===== config.mk =====
export PLATFORM = ihp-sg13g2
export DESIGN_NAME = pwm_multi_ch
export DESIGN_NICKNAME = d
export VERILOG_FILES = /design/src/rtl/pwm_multi_ch.sv
export SDC_FILE = /design/constraint.sdc
export NUM_CORES = 1
export LEC_CHECK = 0
export ABC_AREA = 1
export BUFFER_PORTS_ARGS = -buffer_cell sg13g2_buf_2
export CELL_PAD_IN_SITES_DETAIL_PLACEMENT = 2
export CELL_PAD_IN_SITES_GLOBAL_PLACEMENT = 2
export CORE_ASPECT_RATIO = 1.25
export CORE_MARGIN = 25
export CORE_UTILIZATION = 30
export CTS_BUF_LIST = sg13g2_buf_4
export CTS_CLUSTER_DIAMETER = 100
export DETAILED_ROUTE_END_ITERATION = 8
export PLACE_DENSITY = 0.68
export SYNTH_ARGS = -nofsm -noshare
export SYNTH_HDL_FRONTEND = slang
export SYNTH_SLANG_ARGS = --single-unit

===== constraint.sdc =====
create_clock -name clk_50M -period 2.2 [get_ports clk_50M]
set_clock_uncertainty 0.2 [all_clocks]
set_input_delay 0 -clock clk_50M [delete_from_list [all_inputs] [get_ports clk_50M]]
set_output_delay 0 -clock clk_50M [all_outputs]
set_load 0.02 [all_outputs]

===== src/rtl/pwm_multi_ch.sv =====
// Multi-channel PWM generator: one shared prescaler and period counter,
// per-channel double-buffered duty registers, edge- or center-aligned counting.
module pwm_multi_ch #(
    parameter int unsigned CHANNELS = 4,
    parameter int unsigned RES      = 8,
    parameter int unsigned PRESCALE = 16
) (
    input  logic                clk_50M,
    input  logic                reset,
    input  logic                en,
    input  logic                mode,
    input  logic                wr_en,
    input  logic [3:0]          wr_ch,
    input  logic [RES-1:0]      wr_duty,
    output logic                wr_err,
    output logic                tick,
    output logic                period_start,
    output logic [CHANNELS-1:0] pwm_out
);

    localparam int unsigned    PW      = (PRESCALE > 1) ? $clog2(PRESCALE) : 1;
    localparam logic [PW-1:0]  PRE_MAX = PW'(PRESCALE - 1);
    localparam logic [RES-1:0] CNT_MAX = {RES{1'b1}};

    typedef enum logic {
        DIR_UP   = 1'b0,
        DIR_DOWN = 1'b1
    } dir_e;

    logic [PW-1:0]       presc_q, presc_d;
    logic [RES-1:0]      cnt_q, cnt_d;
    dir_e                dir_q, dir_d;
    logic                mode_q, mode_d;
    logic [RES-1:0]      shadow_q [CHANNELS];
    logic [RES-1:0]      shadow_d [CHANNELS];
    logic [RES-1:0]      active_q [CHANNELS];
    logic [RES-1:0]      active_d [CHANNELS];
    logic [CHANNELS-1:0] pwm_q, pwm_d;
    logic                tick_q, period_start_q, wr_err_q;
    logic                tick_c, boundary_c, wr_err_c;

    // State register; reset overrides enable, writes and boundary updates.
    always_ff @(posedge clk_50M) begin
        if (reset) begin
            presc_q        <= '0;
            cnt_q          <= '0;
            dir_q          <= DIR_UP;
            mode_q         <= 1'b0;
            pwm_q          <= '0;
            tick_q         <= 1'b0;
            period_start_q <= 1'b0;
            wr_err_q       <= 1'b0;
            for (int i = 0; i < int'(CHANNELS); i++) begin
                shadow_q[i] <= '0;
                active_q[i] <= '0;
            end
        end else begin
            presc_q        <= presc_d;
            cnt_q          <= cnt_d;
            dir_q          <= dir_d;
            mode_q         <= mode_d;
            pwm_q          <= pwm_d;
            tick_q         <= tick_c;
            period_start_q <= boundary_c;
            wr_err_q       <= wr_err_c;
            shadow_q       <= shadow_d;
            active_q       <= active_d;
        end
    end

    // Next-state: prescaler, period counter, duty buffering and PWM compare.
    always_comb begin
        presc_d    = presc_q;
        cnt_d      = cnt_q;
        dir_d      = dir_q;
        mode_d     = mode_q;
        shadow_d   = shadow_q;
        active_d   = active_q;
        tick_c     = 1'b0;
        boundary_c = 1'b0;
        wr_err_c   = wr_en && (32'(wr_ch) >= CHANNELS);
        pwm_d      = '0;

        for (int i = 0; i < int'(CHANNELS); i++) begin
            if (wr_en && (wr_ch == 4'(i))) begin
                shadow_d[i] = wr_duty;
            end
        end

        if (!en) begin
            // Idle: park at the start of a period, track shadows and mode live.
            presc_d  = '0;
            cnt_d    = '0;
            dir_d    = DIR_UP;
            mode_d   = mode;
            active_d = shadow_q;
        end else begin
            tick_c  = (presc_q == PRE_MAX);
            presc_d = tick_c ? '0 : presc_q + PW'(1);
            if (tick_c) begin
                if (mode_q == 1'b0) begin
                    cnt_d      = cnt_q + RES'(1);
                    boundary_c = (cnt_q == CNT_MAX);
                end else if (dir_q == DIR_UP) begin
                    if (cnt_q == CNT_MAX) begin
                        dir_d = DIR_DOWN;
                        cnt_d = cnt_q - RES'(1);
                    end else begin
                        cnt_d = cnt_q + RES'(1);
                    end
                end else begin
                    cnt_d = cnt_q - RES'(1);
                    if (cnt_q == RES'(1)) begin
                        dir_d      = DIR_UP;
                        boundary_c = 1'b1;
                    end
                end
                // Shadow_q (not shadow_d) so a same-cycle write lands next period.
                if (boundary_c) begin
                    active_d = shadow_q;
                    mode_d   = mode;
                end
            end
            for (int i = 0; i < int'(CHANNELS); i++) begin
                pwm_d[i] = (active_q[i] == CNT_MAX) || (cnt_q < active_q[i]);
            end
        end
    end

    assign pwm_out      = pwm_q;
    assign tick         = tick_q;
    assign period_start = period_start_q;
    assign wr_err       = wr_err_q;

endmodule

Word level (Yosys, flattened, before mapping)
Index checks and enable logic that the tools add are counted.
Word-level totals
  bits in registers: 85
  bits in latches: 0
  RAM bits: 0
  bits in read-only memories: 0
  bits of input ports: 17
  output and inout bits: 7
  word-level logic and storage cells: 70
  memories: 0
Cells by class
  add/subtract/negate cells: 3
  multipliers: 0
  divide/modulo/power cells: 0
  order comparisons: 5
  eq/ne operators: 12
  shift operators: 0
  muxes and demuxes: 17
  bitwise operators: 2
  reductions and logical operators: 15
Operator list (number)
  $mux 32: 3
  $eq 8x8->1 const B: 5
  $lt 8x8->1: 4
  $mux 8: 3
  $mux 1: 11
  $add 8x1->8 const B: 1
  $eq 4x2->1 const B: 2
  $eq 8x1->1 const B: 1
  $sub 8x1->8 const B: 1
  $reduce_or 3->1: 2
  $logic_and 1x1->1: 5
  $add 4x1->4 const B: 1
  $eq 4x1->1 const B: 1
  $eq 4x4->1 const B: 1
  $ge 4x3->1 const B: 1
  $logic_not 4->1: 1
  $logic_or 1x1->1: 4
  $ne 2x1->1 const B: 2
  $reduce_and 2->1: 2
  $not 1->1: 2
  $reduce_or 2->1: 1

Depth between registers and ports, before layout
Gate-level depths: netlist (run 1).
  word-level depth: 9
  mapped depth: 12
  gate-level depth less buffers: 11

Worst setup path after synthesis (run 1)
Ideal clock, no wire load.
  path type: register to register
  from: reg cnt_q[1]
  to: reg active_q[12] (netlist bit)
  library setup time: 117 ps
  data arrival time: 1209 ps
  required time: 1883 ps
  setup slack: 674 ps
  cell stages (with the launch flop): 13
  path buffers: 4
  period minus slack after synthesis: 1526 ps
  cells stage by stage: dfrbpq_1 -> buf_8 -> nand2_2 -> nor3_2 -> nand3_1 -> nor2b_2 -> nand3_1 -> buf_4 -> nand3_1 -> buf_8 -> buf_8 -> nand2_2 -> nor2b_1
On the way
  word-level cells in the longest chain between the ends: 8
  elaborated cells on any way between the ends: 9
  those cells by class: eq/ne (3); mux (5); reduce/logical (1)
Ends and longest elaborated chain
  start: declaration: RTL line 31  | logic [RES-1:0] cnt_q, cnt_d;
  start signal: assignment: RTL line 59  | cnt_q <= cnt_d;
  $eq 8x1->1: RTL line 113  | if (cnt_q == RES'(1)) begin
  $mux 1: RTL line 113
  $mux 1: RTL line 104  | end else if (dir_q == DIR_UP) begin
  $mux 1 (*): RTL line 101  | if (mode_q == 1'b0) begin
  $mux 1 (*): RTL line 100  | if (tick_c) begin
  $mux 1 (*): RTL line 90  | if (!en) begin
  $ne 2x1->1 (no line) (*)
  $reduce_and 2->1 (no line) (*)
  end signal: assignment: RTL line 67  | active_q <= active_d;
  end: declaration: RTL line 36  | logic [RES-1:0] active_q [CHANNELS];
Mark *: on every way between the ends. The rest lies on a longest branch, timed or not. The select of a mux whose other input is x is not followed.
A chain may end at the register's enable or synchronous reset.

Final worst setup path (run 1)
  from: reg cnt_q[3]
  to: reg mode_q
On the way
  word-level cells in the longest chain between the ends: 8
  elaborated cells on any way between the ends: 9
  those cells by class: eq/ne (3); mux (5); reduce/logical (1)
Ends and longest elaborated chain
  $eq 8x1->1: RTL line 113
  $mux 1: RTL line 113
  $mux 1: RTL line 104
  $mux 1 (*): RTL line 101
  $mux 1 (*): RTL line 100
  $mux 1 (*): RTL line 90
  $ne 2x1->1 (no line) (*)
  $reduce_and 2->1 (no line) (*)
  end signal: assignment: RTL line 61  | mode_q <= mode_d;
  end: declaration: RTL line 33  | logic mode_q, mode_d;
Marked as above.

==> impl_summary.log, run 1 <==
[metrics] chip width: 200 um
[metrics] count of state elements after synthesis: 85
[metrics] Metal4 Routed Length: 201 um
[metrics] slowest CP cell: dlygate4sd3_1
[metrics] standby leakage power: 1110 nW
[metrics] DR WL Metal3: 7.78 mm
[metrics] share of total power in sequential cells: 0.701
[metrics] combinational fraction of design power: 0.079
[metrics] total number of placement rows: 49
[metrics] IO Port Bufs: 23
[metrics] endpoint type of the worst setup path: flip-flop
[metrics] fill count: 1982
[metrics] share of synthesized area occupied by flip-flops and latches: 0.497
[metrics] diodes inserted: 0
[metrics] number of max-cap violations: 0
[metrics] Worst-Skew Late Latency: 0.30 ns
[metrics] Worst Hold Endpoint: shadow_q[5]
[metrics] net load switching power: 541 uW
[metrics] number of max-fanout violations in the final report: 1
[metrics] number of global-route vias before repair: 4537
[metrics] total of warnings raised by yosys: 1
[metrics] final worst path period share: 0.893
[metrics] clk sink count: 85
[metrics] R2R cell count: 9
[metrics] max layer used: Metal4
[metrics] clock slew at reported path FFs: 0.05 ns
[metrics] Arrival @ worst endpoint: 1.96 ns
[metrics] CTS HTree Levels: 4
[metrics] deepest clock path buffer count: 2
[metrics] leftover overflow at the end of global routing: 0
[metrics] Final Hold Vio Count: 0
[metrics] total instance count after detailed placement: 701
[metrics] worst hold start: shadow_q[5]
[metrics] overall via count from detail_route: 4194
[metrics] Setup TNS: 0 ns
[metrics] source of the critical timing path: cnt_q[3]
[metrics] average footprint of a synthesized cell: 14.3 sq um
[metrics] type of the most critical hold path: reg -> reg
[metrics] cell types with the largest area share after synthesis: dfrbpq_1, nand2_1, inv_1
[metrics] crit path time final: 1.97 ns
[metrics] internal reg-to-reg setup slack: 0.23 ns
[metrics] critical path fanouts, max: 8
[metrics] first-pass detailed-route iteration total: 7
[metrics] setup repair after global routing missed its margin: no
[metrics] tightest slew margin relative to the limit: 0.830
[metrics] total power density per cell area: 310 mW/mm^2
[metrics] cell depth of the worst min-delay path: 2
[metrics] overall track demand over capacity in global routing: 0.0581
[metrics] cell internal power dissipation: 2.54 mW
[metrics] global-route wire length before repair: 31.0 mm
[metrics] number of design rule violations left after detail routing: 0
[metrics] area share of the leading cell type in the synthesized netlist: 0.497
[metrics] distinct cell type count after synthesis: 27
[metrics] transition time at the pin with the least slew margin: 0.426 ns
[metrics] most prevalent standard cell on the critical path: nand3_1
[metrics] Initial Utilization: 0.304
[metrics] area of the mapped netlist: 0.00839 sq mm
[metrics] Switching Share: 0.175
[metrics] I/O pin total: 24
[metrics] number of tap instances: 0
[metrics] dpl hpwl: 15.5 mm
[metrics] GPL Wtd Cong: 0.496
[metrics] final layout net count: 768
[metrics] FF-to-FF Start: cnt_q[3]
[metrics] routed length per placed instance: 25.7 um
[metrics] WL Metal2: 11.6 mm
[metrics] type of the worst setup path: reg -> reg
[metrics] final worst setup slack: 0.234 ns
[metrics] antenna violations before repair: 0
[metrics] status: finished with violations
[metrics] pin count of the biggest net entering global routing: 17
[metrics] number of buffers inserted during clock tree synthesis: 17
[metrics] maximum clock frequency: 509 MHz
[metrics] overall die height: 237 um
[metrics] non-filler cells in the finished layout: 760
[metrics] dpl ws: 0.244 ns
[metrics] failing checks: max-fanout violations
[metrics] Total Die Area: 0.0473 sq mm
[metrics] cell type with the largest total area after synthesis: dfrbpq_1
[metrics] Worst IR Drop VDD: 6.36 mV
[metrics] Root Buffer Master: buf_4
[metrics] Clock Power Share: 0.220
[metrics] startpoint kind of the worst setup timing path: flip-flop
[metrics] drt total wl: 19.6 mm
[metrics] Final Max Tran Viols: 0
[metrics] endpoint of the worst-slack reg-to-reg timing path: mode_q
[metrics] CTS tree: done
[metrics] via density per instance: 5.52
[metrics] final setup fails: 0
[metrics] area overhead of the layout relative to synthesis: 18.4%
[metrics] number of violations reported at the end of detailed-routing iteration 0: 168
[metrics] fraction of final layout cells sized beyond drive strength 1: 0.0737
[metrics] antenna viol nets, final: 0
[metrics] series of cell instances along the critical path: inv_2 > nor3_2 > nand3_1 > nor2b_2 > nand3_1 > nand3_1 > nand2b_1 > dlygate4sd3_1 > nor2b_1
[metrics] CP peak stage delay: 0.38 ns
[metrics] required time of the critical path: 2.19 ns
[metrics] Synth Instances: 587
[metrics] worst hold slack: 0.0956 ns
[metrics] core box area: 0.0276 sq mm
## layout make-up
| class | instances | area, sq um | area share |
|---|---|---|---|
| inverter | 83 | 459 | 0.0462 |
| multi-input combinational | 379 | 3340 | 0.336 |
| clock buffer | 17 | 247 | 0.0248 |
| timing repair buffer | 100 | 1050 | 0.105 |
| tie | 85 | 617 | 0.0621 |
| clock inverter | 11 | 59.9 | 0.00603 |
| sequential | 85 | 4160 | 0.419 |
## worst max-delay path by stage
stage | end | slack (ns) | cells past startpoint
finish | mode_q | 0.23 | 9
detailed placement | active_q[30] | 0.24 | 9
CTS | mode_q | 0.13 | 9
global placement | active_q[23] | 0.37 | 9
global route | active_q[8] | 0.06 | 10
floorplan | active_q[12] | 0.67 | 12
## Yosys cell counts (all sizes together)
library cell / n
nand2: 130
dfrbpq: 85
inv: 83
a21oi: 46
o21ai: 45
buf: 39
nand4: 37
nor2b: 36
nor2: 31
a22oi: 21
nor3: 10
nand3: 9
nand2b: 4
xnor2: 4
nor4: 3
a21o: 1
and2: 1
and4: 1
tiehi: 1
## worst max-delay path: cells and delay by family, from the launching register on
kind	cells	cell delay, ns
buffers and inverters	2	0.52
and+or+nand+nor	7	0.84
DFF	1	0.29
## placed cells by master (no fill, tap or decap)
cell type and n:
dfrbpq_1 85, dlygate4sd3_1 29, nor3_1 9, inv_2 1, o21ai_1 45, tiehi 85
and2_1 1, nand4_1 37, and4_1 1, buf_1 47, a21o_1 1, xnor2_1 4
nand2b_1 4, inv_4 1, a21oi_1 46, inv_1 92, nor2_1 31, nor2b_2 1
buf_8 1, nand2_2 11, nor3_2 1, nand3_1 9, nor2b_1 35, nor4_1 3
buf_2 23, a22oi_1 21, buf_4 17, nand2_1 119
## per-layer routing
| metal | track usage | up-vias |
|---|---|---|
| Metal4 | 0 | 0 |
| Metal1 | - | 2232 |
| Metal3 | 0.0835 | 37 |
| Metal2 | 0.157 | 1925 |
| Metal5 | 0 | - |
## power groups by stage
stage	sequential [mW]	combinational [mW]	clock, mW
floorplan	2.19	0.151	0
global placement	2.19	0.209	0
detailed placement	2.19	0.216	0
CTS	2.16	0.241	0.704
global route	2.16	0.279	0.769
finish	2.16	0.243	0.678
## repair_timing
item	CTS	global route
resized for setup	0	0
setup buffers	0	2
endpoints found under the setup margin	0	1
hold endpoints to repair	52	0
hold buffers	29	0
## sequential cells by signal (all words and copies together) (netlist names)
signal        flops
active_q         32
cnt_q             8
dir_q             1
mode_q            1
period_start      1
presc_q           4
pwm_out           4
shadow_q         32
tick              1
wr_err            1
## metrics by stage
stage	utilization	area [sq um]	power, mW
2_1_floorplan	-	9000	2.34
3_3_place_gp	0.331	9120	2.40
3_5_place_dp	0.331	9120	2.41
4_1_cts	0.359	9900	3.11
5_1_grt	0.360	9930	3.21
6_report	0.360	9930	3.08
## kinds of logic after synthesis
logic type                count (synthesis)  synth area share
and+or+nand+nor                         262             0.264
DFF                                      85             0.497
other                                     1          0.000866
xor gates and xnor gates                  4           0.00692
buffers and inverters                   122             0.105
AOI/OAI and AO/OA                       113             0.127
(Power assumes the default switching activity.)
==> run 2: changes to the inputs <==
ABC_AREA = default   (was 1)
PLACE_DENSITY = 0.67   (was 0.68)
==> run 2 against run 1 <==
  * The flow still finishes with violations (max-fanout violations)
  * Final cell count fell by 6.2%
  * Clock power rose by 0.7%
  * Maximum frequency rose by 1.8%
==> impl_summary.log, run 2 <==
[metrics] status: finished with violations
[metrics] failing checks: max-fanout violations
[metrics] worst hold start: mode
[metrics] GPL Wtd Cong: 0.490
[metrics] Final Max Tran Viols: 0
[metrics] clk sink count: 85
[metrics] type of the most critical hold path: in -> reg
[metrics] critical path fanouts, max: 8
[metrics] R2R cell count: 7
[metrics] tightest slew margin relative to the limit: 0.806
[metrics] Worst IR Drop VDD: 5.60 mV
[metrics] Most Crowded Layer GR: Metal2
[metrics] IO Port Bufs: 23
[metrics] final setup fails: 0
[metrics] total of warnings raised by yosys: 1
[metrics] number of max-cap violations: 0
[metrics] internal reg-to-reg setup slack: 0.27 ns
[metrics] number of max-fanout violations in the final report: 1
[metrics] setup repair after global routing missed its margin: no
[metrics] Arrival @ worst endpoint: 1.91 ns
[metrics] Final Hold Vio Count: 0
[metrics] most common cell in the netlist: nand2_1
[metrics] CTS tree: done
[metrics] final layout net count: 721
[metrics] Worst Hold Endpoint: mode_q
[metrics] count of hold-fix buffers inserted at cts: 24
[metrics] distinct cell type count after synthesis: 32
[metrics] chip width: 201 um
[metrics] number of buffers inserted during clock tree synthesis: 17
[metrics] number of global-route vias before repair: 4382
[metrics] number of design rule violations left after detail routing: 0
[metrics] endpoint of the worst-slack reg-to-reg timing path: active_q[25]
[metrics] maximum clock frequency: 518 MHz
[metrics] Synth Instances: 549
[metrics] drt total wl: 19.3 mm
[metrics] endpoint type of the worst setup path: flip-flop
[metrics] total power density per cell area: 295 mW/mm^2
[metrics] overall die height: 239 um
[metrics] cell type with the largest total area after synthesis: dfrbpq_1
[metrics] dpl hpwl: 15.3 mm
[metrics] deepest clock path buffer count: 2
[metrics] first-pass detailed-route iteration total: 4
[metrics] most frequent standard cell in the layout excluding fill and tap cells: nand2_1
[metrics] overall via count from detail_route: 4108
[metrics] PostCTS Resize Cnt: 0
[metrics] count of state elements after synthesis: 85
[metrics] fill count: 1954
[metrics] standby leakage power: 1130 nW
[metrics] area share of the leading cell type in the synthesized netlist: 0.487
[metrics] share of synthesized area occupied by flip-flops and latches: 0.487
[metrics] global-route wire length before repair: 30.6 mm
[metrics] antenna violations before repair: 0
[metrics] crit path time final: 1.93 ns
[metrics] required time of the critical path: 2.18 ns
[metrics] transition time at the pin with the least slew margin: 0.486 ns
[metrics] cell depth of the worst min-delay path: 4
[metrics] synth cell count leaders: nand2_1, dfrbpq_1, a21oi_1
[metrics] I/O pin total: 24
[metrics] commonest cells after routing, fill and taps aside: nand2_1, dfrbpq_1, tiehi, a21oi_1, nand2b_1
[metrics] CTS HTree Levels: 4
[metrics] final worst setup slack: 0.269 ns
[metrics] routed length per placed instance: 27.1 um
[metrics] number of violations reported at the end of detailed-routing iteration 0: 162
[metrics] number of tap instances: 0
[metrics] pin count of the biggest net entering global routing: 17
[metrics] type of the worst setup path: reg -> reg
[metrics] Setup TNS: 0 ns
[metrics] setup bufs post-CTS: 0
[metrics] FF-to-FF Start: presc_q[0]
[metrics] source of the critical timing path: presc_q[0]
[metrics] startpoint kind of the worst setup timing path: flip-flop
[metrics] diodes inserted: 0
[metrics] area of the mapped netlist: 0.00854 sq mm
[metrics] cell types with the largest area share after synthesis: dfrbpq_1, nand2_1, a21oi_1
[metrics] fraction of final layout cells sized beyond drive strength 1: 0.101
[metrics] via density per instance: 5.76
[metrics] total number of placement rows: 49
[metrics] leftover overflow at the end of global routing: 0
[metrics] overall track demand over capacity in global routing: 0.0564
[metrics] core box area: 0.0278 sq mm
[metrics] final standard cell utilization of the core: 0.356
[metrics] Metal3 capacity usage during global routing: 0.0797
[metrics] dpl ws: 0.255 ns
[metrics] average footprint of a synthesized cell: 15.6 sq um
[metrics] Area after DPL: 0.00921 sq mm
[metrics] Worst-Skew Late Latency: 0.31 ns
[metrics] most frequently used flop master after synthesis: dfrbpq_1
[metrics] Root Buffer Master: buf_4
[metrics] clock slew at reported path FFs: 0.05 ns
[metrics] Total Die Area: 0.0480 sq mm
[metrics] global routing Metal4 resource utilization: 0.000451
[metrics] Initial Utilization: 0.307
[metrics] finished layout cell area: 0.00991 sq mm
[metrics] antenna viol nets, final: 0
[metrics] GR Metal2 Demand/Resource: 0.152
[metrics] final worst path period share: 0.878
[metrics] leading registers by flop count: active_q x32, shadow_q x32, cnt_q x8
[metrics] area overhead of the layout relative to synthesis: 16.0%
==> run 2: cell types whose count changed in the layout (fill, tap and decap cells not counted), sizes merged, moves of 4 or more <==
cell         before  now
a22oi            21    7
nor3             10    5
nor2             31   23
a21oi            46   80
buf              88   80
nand2           130  119
a221oi            0   12
and2              1    5
nand2b            4   46
inv              94   33
nand4            37    7
nor2b            36   18
dlygate4sd3      29   24
==> run 2: layer usage <==
| metal | wire length (um) | share of wire | vias to the layer above |
|---|---|---|---|
| Metal1 | - | - | 2157 |
| Metal2 | 11300 | 0.59 | 1912 |
| Metal3 | 7680 | 0.40 | 39 |
| Metal4 | 303 | 0.016 | 0 |
| Metal5 | 0 | 0 | - |
==> run 2: worst max path at each step <==
stage,endpoint,slack [ns],cells after the start
after global placement,active_q[31],0.31,7
after CTS,active_q[25],0.22,7
after global routing,active_q[27],0.02,7
after detailed placement,active_q[25],0.26,7
final,active_q[25],0.27,7
after floorplan,active_q[14],0.72,8
==> run 2: area by class of cell <==
cell class                      count  area (sq um)  share of cell area
Tie cell                           85           617              0.0623
Multi-Input combinational cell    406          3800               0.384
Clock buffer                       17           247              0.0249
Sequential cell                    85          4160               0.420
Clock inverter                     11          59.9             0.00604
Inverter                           22           120              0.0121
Timing Repair Buffer               87           900              0.0908
==> run 2: where the power goes <==
| group | internal (mW) | switching [mW] |
|---|---|---|
| logic | 0.0541 | 0.0783 |
| registers | 2.10 | 0.00723 |
| clock network | 0.297 | 0.384 |
==> run 2: critical path, stage by stage (launching register included) <==
cell and delay, ns:
dfrbpq_1 0.25, nand4_1 0.31, nor4_2 0.28, a221oi_1 0.29, buf_1 0.16, buf_1 0.13, nand2b_1 0.11, a21oi_1 0.07
==> run 2: stage by stage <==
step | hold slack, ns | total power, mW | std cells
4_1_cts | 0.0205 | 2.95 | 713
6_report | 0.0577 | 2.92 | 713
5_1_grt | 0.0265 | 3.03 | 713
3_5_place_dp | -0.0293 | 2.25 | 661
3_3_place_gp | -0.0280 | 2.24 | 661
2_1_floorplan | -0.100 | 2.22 | 633
==> run 2: cell families (layout without fill, tap and decap cells) <==
kind of cell | count (synthesis) | in the layout | share of synthesized area
buffers and inverters | 57 | 137 | 0.0669
XOR/XNOR | 7 | 7 | 0.0119
flip-flops | 85 | 85 | 0.487
AO/OA/AOI/OAI | 145 | 145 | 0.182
other | 1 | 85 | 0.000849
AND/OR/NAND/NOR | 254 | 254 | 0.251
